===== config.mk =====
export PLATFORM = ihp-sg13g2
export DESIGN_NAME = vga_timing_generator
export DESIGN_NICKNAME = d
export VERILOG_FILES = /design/src/rtl/vga_timing_generator_pkg.sv /design/src/rtl/vga_axis_counter.sv /design/src/rtl/vga_timing_generator.sv
export SDC_FILE = /design/constraint.sdc
export NUM_CORES = 1
export LEC_CHECK = 0
export BUFFER_PORTS_ARGS = -buffer_cell sg13g2_buf_2
export CORE_AREA = 20 20 98 101
export DETAILED_ROUTE_END_ITERATION = 10
export DIE_AREA = 0 0 118 121
export GPL_TIMING_DRIVEN = 1
export PLACE_DENSITY = 0.78
export SYNTH_ARGS = -nofsm -noshare
export SYNTH_HDL_FRONTEND = slang
export SYNTH_SLANG_ARGS = --single-unit

===== constraint.sdc =====
create_clock -name pixel_clk -period 1.9 [get_ports pixel_clk]
set_input_delay 0.19 -clock pixel_clk [delete_from_list [all_inputs] [get_ports pixel_clk]]
set_output_delay 0.19 -clock pixel_clk [all_outputs]
set_load 0.01 [all_outputs]

===== src/rtl/vga_timing_generator_pkg.sv =====
// Shared 640x480@60 raster constants for the timing generator and the visualizers.
// Latency: n/a (constants and elaboration-time helpers only).
// Backpressure: n/a.
package vga_timing_generator_pkg;

   // Horizontal timing, in pixel clocks
   localparam int VGA_H_ACTIVE = 640;
   localparam int VGA_H_FP     = 16;
   localparam int VGA_H_SYNC   = 96;
   localparam int VGA_H_BP     = 48;

   // Vertical timing, in lines
   localparam int VGA_V_ACTIVE = 480;
   localparam int VGA_V_FP     = 10;
   localparam int VGA_V_SYNC   = 2;
   localparam int VGA_V_BP     = 33;

   // Sync polarities: 0 means the pulse is driven low
   localparam logic VGA_HS_POL = 1'b0;
   localparam logic VGA_VS_POL = 1'b0;

   localparam int VGA_CNT_W = 10;

   // Visible area as seen by the visualizers
   localparam int SCREEN_W = VGA_H_ACTIVE;
   localparam int SCREEN_H = VGA_V_ACTIVE;

   // Period of one axis: visible region plus the three blanking segments
   function automatic int axis_total(input int active, input int fp, input int sync, input int bp);
      return active + fp + sync + bp;
   endfunction

   localparam int VGA_H_TOTAL = axis_total(VGA_H_ACTIVE, VGA_H_FP, VGA_H_SYNC, VGA_H_BP);
   localparam int VGA_V_TOTAL = axis_total(VGA_V_ACTIVE, VGA_V_FP, VGA_V_SYNC, VGA_V_BP);

endpackage


===== src/rtl/vga_axis_counter.sv =====
// One raster axis: wrapping position counter plus combinational active/sync window decode.
// Latency: o_cnt is the registered count; o_wrap/o_active/o_sync decode it in the same cycle.
// Backpressure: none; advances on every cycle where i_step is high.
//
// Ports:
//   pixel_clk  pixel clock
//   rst_n      asynchronous active-low reset, clears the count
//   i_step     advance enable (1 for the H axis, H wrap for the V axis)
//   o_cnt      current position, 0..TOTAL-1
//   o_wrap     high when stepping from TOTAL-1 back to 0 this cycle
//   o_active   position lies in the visible region
//   o_sync     sync level for this position, already at polarity POL
module vga_axis_counter
   import vga_timing_generator_pkg::*;
#(
   parameter int   ACTIVE = VGA_H_ACTIVE,
   parameter int   FP     = VGA_H_FP,
   parameter int   SYNC   = VGA_H_SYNC,
   parameter int   BP     = VGA_H_BP,
   parameter logic POL    = VGA_HS_POL,
   parameter int   CNT_W  = VGA_CNT_W
) (
   input  logic             pixel_clk,
   input  logic             rst_n,
   input  logic             i_step,
   output logic [CNT_W-1:0] o_cnt,
   output logic             o_wrap,
   output logic             o_active,
   output logic             o_sync
);

   localparam int TOTAL = axis_total(ACTIVE, FP, SYNC, BP);

   localparam logic [CNT_W-1:0] LAST = CNT_W'(TOTAL - 1);

   // Window bounds carry one extra bit so a bound equal to 2**CNT_W does not alias to 0
   localparam logic [CNT_W:0] ACT_END  = (CNT_W+1)'(ACTIVE);
   localparam logic [CNT_W:0] SYNC_BEG = (CNT_W+1)'(ACTIVE + FP);
   localparam logic [CNT_W:0] SYNC_END = (CNT_W+1)'(ACTIVE + FP + SYNC);

   logic [CNT_W-1:0] cnt;
   logic [CNT_W:0]   cnt_x;
   logic             at_last;
   logic             in_sync;

   assign cnt_x   = {1'b0, cnt};
   assign at_last = (cnt == LAST);

   always_ff @(posedge pixel_clk or negedge rst_n) begin
      if (!rst_n) begin
         cnt <= '0;
      end else if (i_step) begin
         cnt <= at_last ? '0 : cnt + 1'b1;
      end
   end

   assign in_sync  = (cnt_x >= SYNC_BEG) && (cnt_x < SYNC_END);

   assign o_cnt    = cnt;
   assign o_wrap   = i_step && at_last;
   assign o_active = (cnt_x < ACT_END);
   assign o_sync   = in_sync ? POL : ~POL;

endmodule


===== src/rtl/vga_timing_generator.sv =====
// VGA raster timing source: pixel coordinates, HS/VS, blanking and per-frame/per-line ticks.
// Latency: every output registered; all outputs in a cycle describe the same pixel (no skew).
// Backpressure: none; free-running at one pixel per pixel_clk.
//
// Ports:
//   pixel_clk     pixel clock (25.175 MHz nominal)
//   rst_n         asynchronous active-low reset
//   o_hsync       horizontal sync, active level HS_POL
//   o_vsync       vertical sync, active level VS_POL
//   o_blank_n     DAC blank, same as video_on
//   o_sync_n      DAC composite sync, tied low
//   pixel_x       horizontal position 0..H_TOTAL-1
//   pixel_y       vertical position 0..V_TOTAL-1
//   video_on      pixel lies in the visible area
//   o_frame_over  one-cycle tick at (0, V_ACTIVE), the start of vertical blanking
//   o_line_start  one-cycle tick at pixel_x == 0 on every line
module vga_timing_generator
   import vga_timing_generator_pkg::*;
#(
   parameter int   H_ACTIVE = VGA_H_ACTIVE,
   parameter int   H_FP     = VGA_H_FP,
   parameter int   H_SYNC   = VGA_H_SYNC,
   parameter int   H_BP     = VGA_H_BP,
   parameter int   V_ACTIVE = VGA_V_ACTIVE,
   parameter int   V_FP     = VGA_V_FP,
   parameter int   V_SYNC   = VGA_V_SYNC,
   parameter int   V_BP     = VGA_V_BP,
   parameter logic HS_POL   = VGA_HS_POL,
   parameter logic VS_POL   = VGA_VS_POL,
   parameter int   CNT_W    = VGA_CNT_W
) (
   input  logic             pixel_clk,
   input  logic             rst_n,
   output logic             o_hsync,
   output logic             o_vsync,
   output logic             o_blank_n,
   output logic             o_sync_n,
   output logic [CNT_W-1:0] pixel_x,
   output logic [CNT_W-1:0] pixel_y,
   output logic             video_on,
   output logic             o_frame_over,
   output logic             o_line_start
);

   localparam logic [CNT_W-1:0] V_BLANK_LINE = CNT_W'(V_ACTIVE);

   // The axis counters hold the pixel that will be presented on the next edge; the output
   // registers below present it. This keeps every output aligned to the same pixel and
   // makes the first edge after reset show (0,0).
   logic [CNT_W-1:0] h_cnt;
   logic [CNT_W-1:0] v_cnt;
   logic             h_wrap;
   logic             h_active;
   logic             v_active;
   logic             h_sync;
   logic             v_sync;

   // Frame boundaries are decoded from v_cnt directly, so the V wrap is not consumed
   logic             unused_v_wrap;

   vga_axis_counter #(
      .ACTIVE (H_ACTIVE),
      .FP     (H_FP),
      .SYNC   (H_SYNC),
      .BP     (H_BP),
      .POL    (HS_POL),
      .CNT_W  (CNT_W)
   ) u_h_axis (
      .pixel_clk (pixel_clk),
      .rst_n     (rst_n),
      .i_step    (1'b1),
      .o_cnt     (h_cnt),
      .o_wrap    (h_wrap),
      .o_active  (h_active),
      .o_sync    (h_sync)
   );

   vga_axis_counter #(
      .ACTIVE (V_ACTIVE),
      .FP     (V_FP),
      .SYNC   (V_SYNC),
      .BP     (V_BP),
      .POL    (VS_POL),
      .CNT_W  (CNT_W)
   ) u_v_axis (
      .pixel_clk (pixel_clk),
      .rst_n     (rst_n),
      .i_step    (h_wrap),
      .o_cnt     (v_cnt),
      .o_wrap    (unused_v_wrap),
      .o_active  (v_active),
      .o_sync    (v_sync)
   );

   always_ff @(posedge pixel_clk or negedge rst_n) begin
      if (!rst_n) begin
         pixel_x      <= '0;
         pixel_y      <= '0;
         video_on     <= 1'b0;
         o_blank_n    <= 1'b0;
         o_hsync      <= ~HS_POL;
         o_vsync      <= ~VS_POL;
         o_frame_over <= 1'b0;
         o_line_start <= 1'b0;
      end else begin
         pixel_x      <= h_cnt;
         pixel_y      <= v_cnt;
         video_on     <= h_active && v_active;
         o_blank_n    <= h_active && v_active;
         o_hsync      <= h_sync;
         o_vsync      <= v_sync;
         // First pixel of the first blanking line: bank swaps here cannot tear
         o_frame_over <= (h_cnt == '0) && (v_cnt == V_BLANK_LINE);
         o_line_start <= (h_cnt == '0);
      end
   end

   assign o_sync_n = 1'b0;

endmodule

==> impl_results.md, run 1 <==
- CORE AREA: 0.00588 sq mm
- H-tree Lvls: 3
- Post-route ant nets: 0
- NetSw: 0.198 mW
- Largest family of logic cells by synthesized area: simple AND/OR/NAND/NOR gates
- Iter 0 DRT Violations: 71
- Fmax: 0.766 GHz
- Via density: 6.21
- Largest fanout on the critical path: 8
- Peak supply drop: 2640 uV
- Most frequent cells in the layout: 45 x dfrbpq_1, 27 x buf_2, 12 x nor2_1, 11 x buf_1
- Well-Tap Cells: 0
- Global-route wire length before repair: 7470 microns
- Initial cell density of the core: 54.3%
- Post-layout minimum cycle time: 1.30 ns
- Ys flop type: dfrbpq_1
- CTS Root Buffer Type: buf_4
- Antenna fix cells: 0
- Post-synthesis mux area share: 0%
- Total gr overflow: 0
- Max-Cap Viols: 0
- Later-pin clock latency in the skew report: 0.22 ns
- Largest net degree at the start of global routing: 9
- R2R Path End: u_v_axis.o_cnt[8]$_DFFE_PN0P_
- Worst Path Class, Setup: reg -> reg
- Clk pwr share: 22.2%
- I/O pin count: 29
- Vias: 1,168
- Top cells by area, synth: dfrbpq_1 69%, xnor2_1 3.6%, nand3_1 2.8%
- Worst min path class: in -> async
- Worst slew pin tran: 0.273 ns
- Required time of the critical path: 1.99 ns
- Final GP Congestion: 0.489
- CTS Hold Bufs: 0
- DRC viols: 0
- Skew final: 0.00347 ns
- #FFs+latches synth: 45
- Pwr Density: 455 mW/mm^2
- Simple-gate area share of the yosys netlist: 18.6%
- Syn nets: 145
- RSZ-0062 raised after global routing: false
- Setup TNS: 0 ns
- Static leakage: 161 nW
- Global Route Usage Sum: 4.84%
- Clk pin slew, worst setup/hold paths: 0.04 ns
- Die Height: 121 microns
- Final hold violation count: 0
- Share of total power in combinational logic: 0.9%
- DRT Wirelength: 4650 microns
- Crit. End Element: register
- Synth Instances: 143
- Final worst setup slack: 0.595 ns
- Placement Setup Slack: 0.622 ns
- Max-fanout violation count: 0
- Setup Fix Bufs, Post-CTS: 0
- Cell variety after synth: 27
- CTS Buf Count: 9
- Final Cycle Share: 68.7%
- Metal2 WL: 2610 microns
- CP arrival: 1.40 ns
- Post-Place Cells: 176
- Switching portion of total power: 12.1%
- Final instance area: 0.00360 sq mm
- Final net count: 189
- Compound-Gate Fraction of Synth Area: 2.78%
- Synth warnings: 1
- Syn Std Cell Area: 0.00319 sq mm
- Clk sinks: 45
- Dominant cell type by area after synthesis: dfrbpq_1
- Post-synthesis sequential area ratio: 69.0%
- Site Rows: 20
- Fin cells: 188
- Full die area: 0.0143 sq mm
- Post-DP HPWL: 3500 microns
- Cts repair resizes: 0
- Slew HR: 89.1%
- Fin util: 61.3%
- WL Metal3: 1960 microns
- Vias in the first global route: 1,202
- Seq pwr share: 76.9%
- Most common cell after layout, fill and taps aside: dfrbpq_1
- # setup viols final: 0
- Synth top area share: 69.0%
- Int Pwr: 1.44 mW
- R2R cell count: 4
- TritonCTS clock tree: built
- Status: finished clean
- FF-to-FF Start: u_h_axis.o_cnt[0]$_DFF_PN0_
- Layout cell share with drive strength beyond 1: 20.2%
- Die width: 118 microns
- Routed wire length per instance: 24.7 microns
- P&R area growth vs syn: 12.8%
- DP Area: 0.00346 sq mm
- I/O Buffers: 27
- Drt pass-1 iters: 4
- CP startpoint kind: register
- DR WL Metal4: 71 microns
- Antenna violations before repair: 0
- Xor and xnor area share after synthesis: 6.36%
- Post-Synthesis Mean Instance Area: 22.3 sq um
- Clock buffer depth: 2
- Max Slew Vio Count: 0
- R2R setup slack: 0.60 ns
## cell families (layout without fill, tap and decap cells)
| logic type | count (synthesis) | count (layout) |
|---|---|---|
| other | 1 | 1 |
| flip-flops | 45 | 45 |
| AND/OR/NAND/NOR | 63 | 63 |
| AO/OA/AOI/OAI | 9 | 9 |
| XOR/XNOR | 14 | 14 |
| buffers and inverters | 11 | 56 |
## metal layers
metal / track usage [%] / share of wire [%]
Metal5: 0 / 0.11
Metal4: 0 / 1.5
Metal3: 6.98 / 42
Metal2: 13.3 / 56
## area by class of cell
| type | instances | area [sq um] |
|---|---|---|
| sequential | 45 | 2200 |
| inverter | 6 | 32.7 |
| clock buffer | 9 | 131 |
| clock inverter | 3 | 16.3 |
| tie | 1 | 7.26 |
| timing repair buffer | 38 | 325 |
| multi-input combinational | 86 | 887 |
| fill | 296 | 2280 |
## worst max-delay path by stage
stage	startpoint	end	slack, ns	cells past startpoint
global route	u_h_axis.o_cnt[0]$_DFF_PN0_	u_v_axis.o_cnt[8]$_DFFE_PN0P_	0.51	4
global placement	u_h_axis.o_cnt[0]$_DFF_PN0_	u_v_axis.o_cnt[8]$_DFFE_PN0P_	0.70	4
floorplan	u_h_axis.o_cnt[0]$_DFF_PN0_	u_v_axis.o_cnt[8]$_DFFE_PN0P_	0.80	5
finish	u_h_axis.o_cnt[0]$_DFF_PN0_	u_v_axis.o_cnt[8]$_DFFE_PN0P_	0.60	4
CTS	u_h_axis.o_cnt[0]$_DFF_PN0_	u_v_axis.o_cnt[8]$_DFFE_PN0P_	0.62	4
detailed placement	u_h_axis.o_cnt[0]$_DFF_PN0_	u_v_axis.o_cnt[8]$_DFFE_PN0P_	0.62	4
## registers in the layout (all words and copies together) (netlist names)
name / count
o_frame_over: 1
pixel_y: 10
video_on: 1
o_vsync: 1
o_line_start: 1
o_hsync: 1
pixel_x: 10
u_v_axis.o_cnt: 10
u_h_axis.o_cnt: 10
## per-stage QoR
step | hold slack (ns) | total power [mW]
CTS | 0.128 | 1.65
finish | 0.135 | 1.64
floorplan | 0.192 | 1.28
global placement | 0.235 | 1.29
global route | 0.115 | 1.69
detailed placement | 0.244 | 1.29
## Yosys cell counts, types with 3 or more instances
cell type and n:
o21ai_1 3, nand3_1 10, xor2_1 6, nor3_1 9
nor4_1 6, dfrbpq_1 45, nor2_1 12, xnor2_1 8
nand2_1 10, a21oi_1 4, inv_1 6, nand4_1 5
## critical path, stage by stage, from the launching register on
cell and delay (ns):
dfrbpq_1 0.26, nand4_1 0.28, or4_1 0.34, nor3_1 0.15
xor2_1 0.15
## power groups by stage
| stage | Sequential (mW) | Clock (mW) | Combinational (mW) |
|---|---|---|---|
| final | 1.26 | 0.364 | 0.0149 |
| after floorplan | 1.28 | 0 | 0.000788 |
| after detailed placement | 1.28 | 0 | 0.0153 |
| after global placement | 1.28 | 0 | 0.0148 |
| after CTS | 1.26 | 0.378 | 0.0153 |
| after global routing | 1.26 | 0.411 | 0.0170 |
(Power assumes the default switching activity.)
==> inputs of run 2 (changes only) <==
==> constraint.sdc (replaced) <==
create_clock -name pixel_clk -period 1.3 [get_ports pixel_clk]
set_input_delay 0.13 -clock pixel_clk [delete_from_list [all_inputs] [get_ports pixel_clk]]
set_output_delay 0.13 -clock pixel_clk [all_outputs]
set_load 0.01 [all_outputs]
==> run 2 against run 1 <==
- clock power is 48% higher
- critical path type unchanged
- power is 47% higher
- cell area is 1.7% higher
- critical endpoint unchanged
- highest routed layer is now Metal4
- flip-flop and latch count stayed put
- sequential power is 46% higher
- non-clock buffer count is 8 higher
- critical path depth is 1 higher
- global-route usage is 0.26 points higher
- fmax is 6.1% higher
- worst setup slack worse by 0.52 ns
- final cell count is 4.3% higher
- register-to-register slack worse by 0.52 ns
==> impl_results.md, run 2 (synthesis gave the netlist of run 1 again) <==
- TritonCTS clock tree: built
- Well-Tap Cells: 0
- CP arrival: 1.31 ns
- Share of total power in combinational logic: 1.0%
- Metal4 Track Usage GR: 0%
- Worst slew pin tran: 0.216 ns
- Final GP Congestion: 0.495
- Post-route ant nets: 0
- Fin util: 62.3%
- Hold WS: 0.147 ns
- Antenna violations before repair: 0
- Final Cycle Share: 94.6%
- Status: finished clean
- NetSw: 0.297 mW
- Max Slew Vio Count: 0
- CTS Hold Bufs: 0
- Setup Fix Bufs, Post-CTS: 0
- Drt pass-1 iters: 4
- Setup TNS: 0 ns
- Clk pin slew, worst setup/hold paths: 0.04 ns
- Slew HR: 91.4%
- Initial cell density of the core: 54.3%
- Die width: 118 microns
- GRT Metal2 Usage: 14.3%
- Crit. End Element: register
- Post-DP HPWL: 3730 microns
- Pwr Density: 656 mW/mm^2
- Layout cell share with drive strength beyond 1: 19.9%
- Static leakage: 157 nW
- Largest fanout on the critical path: 7
- GR Util Metal3: 7.21%
- Peak supply drop: 4750 uV
- Int Pwr: 2.11 mW
- Post-Place Cells: 182
- Max-fanout violation count: 0
- Site Rows: 20
- CTS Buf Count: 9
- Max-Cap Viols: 0
- Worst Path Class, Setup: reg -> reg
- Via density: 6.21
- Fin cells: 196
- RSZ-0062 raised after global routing: false
- CORE AREA: 0.00588 sq mm
- Most common cell after layout, fill and taps aside: dfrbpq_1
- Post-layout minimum cycle time: 1.23 ns
- Clk pwr share: 22.4%
- Critical path's slowest cell: or4_1
- H-tree Lvls: 3
- I/O pin count: 29
- Seq pwr share: 76.6%
- Routed wire length per instance: 25.0 microns
- DRC viols: 0
- Switching portion of total power: 12.4%
- Layer with the highest usage: Metal2
- Clk sinks: 45
- Worst min path class: in -> async
- Final hold violation count: 0
- Antenna fix cells: 0
- Total power draw: 2.40 mW
- Global-route wire length before repair: 7670 microns
- Cts repair resizes: 0
- Largest net degree at the start of global routing: 9
- Required time of the critical path: 1.38 ns
- R2R cell count: 5
- Fmax: 0.813 GHz
- FF-to-FF Start: u_h_axis.o_cnt[3]$_DFF_PN0_
- Total gr overflow: 0
- Most frequent cells in the layout: 45 x dfrbpq_1, 28 x buf_2, 18 x buf_1, 12 x nor2_1
- Clock buffer depth: 2
- Global Route Usage Sum: 5.11%
- Full die area: 0.0143 sq mm
- Crit. Startpoint: u_h_axis.o_cnt[3]$_DFF_PN0_
- I/O Buffers: 27
- Vias: 1,217
- CTS Root Buffer Type: buf_4
- Max incr delay on CP: 0.27 ns
- CP startpoint kind: register
- Cell Chain, Critical Path: nand4_1, buf_2, or4_1, nor3_1, xor2_1
- Die Height: 121 microns
- Final net count: 197
- Iter 0 DRT Violations: 85
- DRT Wirelength: 4910 microns
- P&R area growth vs syn: 14.7%
- # setup viols final: 0
- Vias in the first global route: 1,207
- Later-pin clock latency in the skew report: 0.22 ns
- Skew final: 0.00523 ns
run 2: changes by cell type in the layout (fill, tap and decap cells not counted), sizes merged:
cell  previous run  this run
buf             47        55
run 2: worst max-delay path: cells and delay by family (launching register included):
| kind | cells | cell delay (ns) |
|---|---|---|
| buf+inv | 1 | 0.13 |
| flops | 1 | 0.23 |
| xor+xnor | 1 | 0.16 |
| simple gates | 3 | 0.57 |
run 2: layer usage:
layer | wire length, microns | share of wire [%]
Metal2 | 2830 | 58
Metal3 | 2000 | 41
Metal4 | 79 | 1.6
Metal5 | 0 | 0
run 2: final timing paths:
check	slack, ns	to
max	0.07	u_v_axis.o_cnt[8]$_DFFE_PN0P_
min	0.15	pixel_y[7]$_DFF_PN0_
max reg2reg	0.07	u_v_axis.o_cnt[8]$_DFFE_PN0P_
min reg2reg	0.27	pixel_x[3]$_DFF_PN0_
max in group asynchronous	0.80	pixel_x[9]$_DFF_PN0_
min in group pixel_clk	0.27	pixel_x[3]$_DFF_PN0_
run 2: per-stage QoR:
| stage | area, sq um | worst slack [ns] |
|---|---|---|
| final | 3660 | 0.0704 |
| after global routing | 3660 | 0.0136 |
| after CTS | 3650 | 0.0136 |
| after detailed placement | 3500 | 0.0309 |
| after global placement | 3500 | 0.163 |
| after floorplan | 3190 | 0.204 |
run 2: area by class of cell:
type                    count  area, sq um
clock buffers               9          131
clock inverters             3         16.3
fillers                   294         2220
inverters                   6         32.7
multi-input cells          86          887
flip-flops and latches     45         2200
tie cells                   1         7.26
repair buffers             46          385
run 2: power by group through the flow:
stage / sequential (mW) / combinational [mW] / clock [mW]
CTS: 1.84 / 0.0236 / 0.556
finish: 1.84 / 0.0233 / 0.539
global placement: 1.86 / 0.0226 / 0
global route: 1.84 / 0.0264 / 0.607
floorplan: 1.87 / 0.00115 / 0
detailed placement: 1.86 / 0.0236 / 0
==> inputs of run 3 (changes only) <==
--- a/config.mk
+++ b/config.mk
@@ -13,4 +13,5 @@
 export PLACE_DENSITY = 0.78
 export SYNTH_ARGS = -nofsm -noshare
 export SYNTH_HDL_FRONTEND = slang
+export SYNTH_HIERARCHICAL = 1
 export SYNTH_SLANG_ARGS = --single-unit
==> run 3 against run 2 <==
- cell area grew 2.1%
- die area did not move
- routed wire length down 10%
- critical endpoint is now u_v_axis/o_cnt[7]$_DFFE_PN0P_
==> impl_results.md, run 3 <==
- Global Route Usage Sum: 4.63%
- I/O pin count: 29
- Clock buffer depth: 2
- Via density: 5.58
- CTS Root Buffer Type: buf_4
- Synth warnings: 5
- Max Slew Vio Count: 0
- Layout cell share with drive strength beyond 1: 22.6%
- Clk sinks: 45
- Antenna fix cells: 0
- CP startpoint kind: register
- Worst slew pin tran: 0.214 ns
- Vias in the first global route: 1,171
- Storage element area: 0.00221 sq mm
- CORE AREA: 0.00588 sq mm
- Full die area: 0.0143 sq mm
- R2R setup slack: 0.06 ns
- Max-fanout violation count: 0
- DR WL Metal4: 82 microns
- Final worst setup slack: 0.0575 ns
- # setup viols final: 0
- Dominant cell type by area after synthesis: dfrbpq_1
- Top cells by area, synth: dfrbpq_1 70%, xnor2_1 5.0%, nor2b_1 2.9%
- Final hold violation count: 0
- Worst Path Class, Setup: reg -> reg
- Cell variety after synth: 27
- Later-pin clock latency in the skew report: 0.22 ns
- WP buf/inv: 0
- Post-synthesis sequential area ratio: 69.5%
- Most common cell after layout, fill and taps aside: dfrbpq_1
- Fmax: 0.805 GHz
- RSZ-0062 raised after global routing: true
- DRT Wirelength: 4400 microns
- Crit. End Element: register
- Most used cell, CP: nand3_1
- Die Height: 121 microns
- Top Family by Delay on Critical Path: simple AND/OR/NAND/NOR gates
- Site Rows: 20
- P&R area growth vs syn: 18.0%
- Critical path's slowest cell: dfrbpq_2
- Final Cycle Share: 95.6%
- Synth Instances: 134
- DRC viols: 0
- Slew HR: 91.5%
- Hold WS: 0.154 ns
- Synth top area share: 69.5%
- Worst min path class: in -> async
- Required time of the critical path: 1.40 ns
- Status: finished clean
- Syn Std Cell Area: 0.00317 sq mm
- Post-Synthesis Mean Instance Area: 23.7 sq um
- Post-layout minimum cycle time: 1.24 ns
- Post-DP HPWL: 3280 microns
- CP arrival: 1.34 ns
- Commonest cells post-synth: 45 x dfrbpq_1, 11 x xnor2_1, 10 x nor2b_1
- Final net count: 196
- Max incr delay on CP: 0.19 ns
- Clk pin slew, worst setup/hold paths: 0.04 ns
- Area of the multi-input gates: 875 sq um
- Drt pass-1 iters: 4
- I/O Buffers: 27
- Peak supply drop: 3600 uV
- Vias: 1,110
- CTS Buf Count: 9
- Final GP Congestion: 0.497
- Largest net degree at the start of global routing: 9
- Setup TNS: 0 ns
- Metal2 WL: 2400 microns
- Well-Tap Cells: 0
- Routed wire length per instance: 22.1 microns
- Initial cell density of the core: 53.9%
- H-tree Lvls: 3
- TritonCTS clock tree: built
- Die width: 118 microns
- Static leakage: 153 nW
- Placement Setup Slack: 0.0259 ns
- Most numerous cell in the Yosys netlist: dfrbpq_1
- #FFs+latches synth: 45
- Global-route wire length before repair: 7140 microns
- Pwr Density: 836 mW/mm^2
- Post-route ant nets: 0
- Iter 0 DRT Violations: 36
- Antenna violations before repair: 0
- Skew final: 0.00350 ns
- Total gr overflow: 0
- Largest fanout on the critical path: 3
- WL Metal3: 1910 microns
- Ys flop type: dfrbpq_1
- CTS Hold Bufs: 0
- Most frequent cells in the layout: 42 x dfrbpq_1, 28 x buf_2, 25 x buf_1, 11 x xnor2_1
- Cell Chain, Critical Path: and4_1, nand3_1, nor3_2, and4_2, nand3_1, nor2_1, xnor2_1
- Max-Cap Viols: 0
- Filler cell count: 290
[run 3: cell count changes after synthesis, moves of 4 or more]
cell / delta
nor4_1: -5
nand3_1: -5
nor2_1: -4
nor2b_1: +10
nand2_1: -4
nor3_1: -7
[run 3: metrics by stage]
step                      utilization [%]  power, mW  instances  instance area (sq um)
final                                63.6       3.13        199                   3740
after global routing                 63.6       3.25        199                   3740
after CTS                            63.4       3.16        197                   3730
after detailed placement             60.4       2.58        181                   3550
after global placement               60.4       2.57        181                   3550
after floorplan                         -       2.41        137                   3200
[run 3: repair_timing]
item                                    in CTS  in global routing
endpoints found under the setup margin       0                  2
setup buffers                                0                  2
gates resized for setup                      0                  0
[run 3: area by class of cell]
| class | count | share of cell area, % |
|---|---|---|
| clock inverters | 3 | 0.436 |
| tie cells | 5 | 0.970 |
| inverters | 7 | 1.02 |
| clock buffers | 13 | 4.27 |
| repair buffers | 49 | 10.9 |
| multi-input cells | 77 | 23.4 |
| flip-flops and latches | 45 | 59.1 |
[run 3: path summary, 6_finish.rpt]
path	to	cells past startpoint	start
min	u_v_axis/o_cnt[9]$_DFFE_PN0P_	1	rst_n
max	u_v_axis/o_cnt[7]$_DFFE_PN0P_	7	u_h_axis/o_cnt[1]$_DFFE_PN0P_
max in group asynchronous	pixel_x[7]$_DFF_PN0_	3	rst_n
max reg2reg	u_v_axis/o_cnt[7]$_DFFE_PN0P_	7	u_h_axis/o_cnt[1]$_DFFE_PN0P_
min in group pixel_clk	pixel_y[7]$_DFF_PN0_	0	u_v_axis/o_cnt[7]$_DFFE_PN0P_
min reg2reg	pixel_y[7]$_DFF_PN0_	0	u_v_axis/o_cnt[7]$_DFFE_PN0P_
[run 3: logic make-up (layout without fill, tap and decap cells)]
logic type      after synthesis  in the layout  synth area share, %
simple gates                 54             54                 17.5
flops                        45             45                 69.5
xor+xnor                     17             17                 7.78
buf+inv                      10             72                 2.40
compound gates                5              5                 1.66
other cells                   2              5                0.458
mux                           1              1                0.630
[run 3: metal layers]
layer   track usage, %  part of all wire (%)
Metal3            7.33                    44
Metal5               0                     0
Metal4               0                   1.9
Metal2            11.8                    55
[run 3: where the power goes]
| group | total, mW | switching, mW | internal (mW) |
|---|---|---|---|
| Combinational | 0.351 | 0.190 | 0.161 |
| Clock | 0.575 | 0.279 | 0.295 |
| Sequential | 2.20 | 0.0552 | 2.15 |
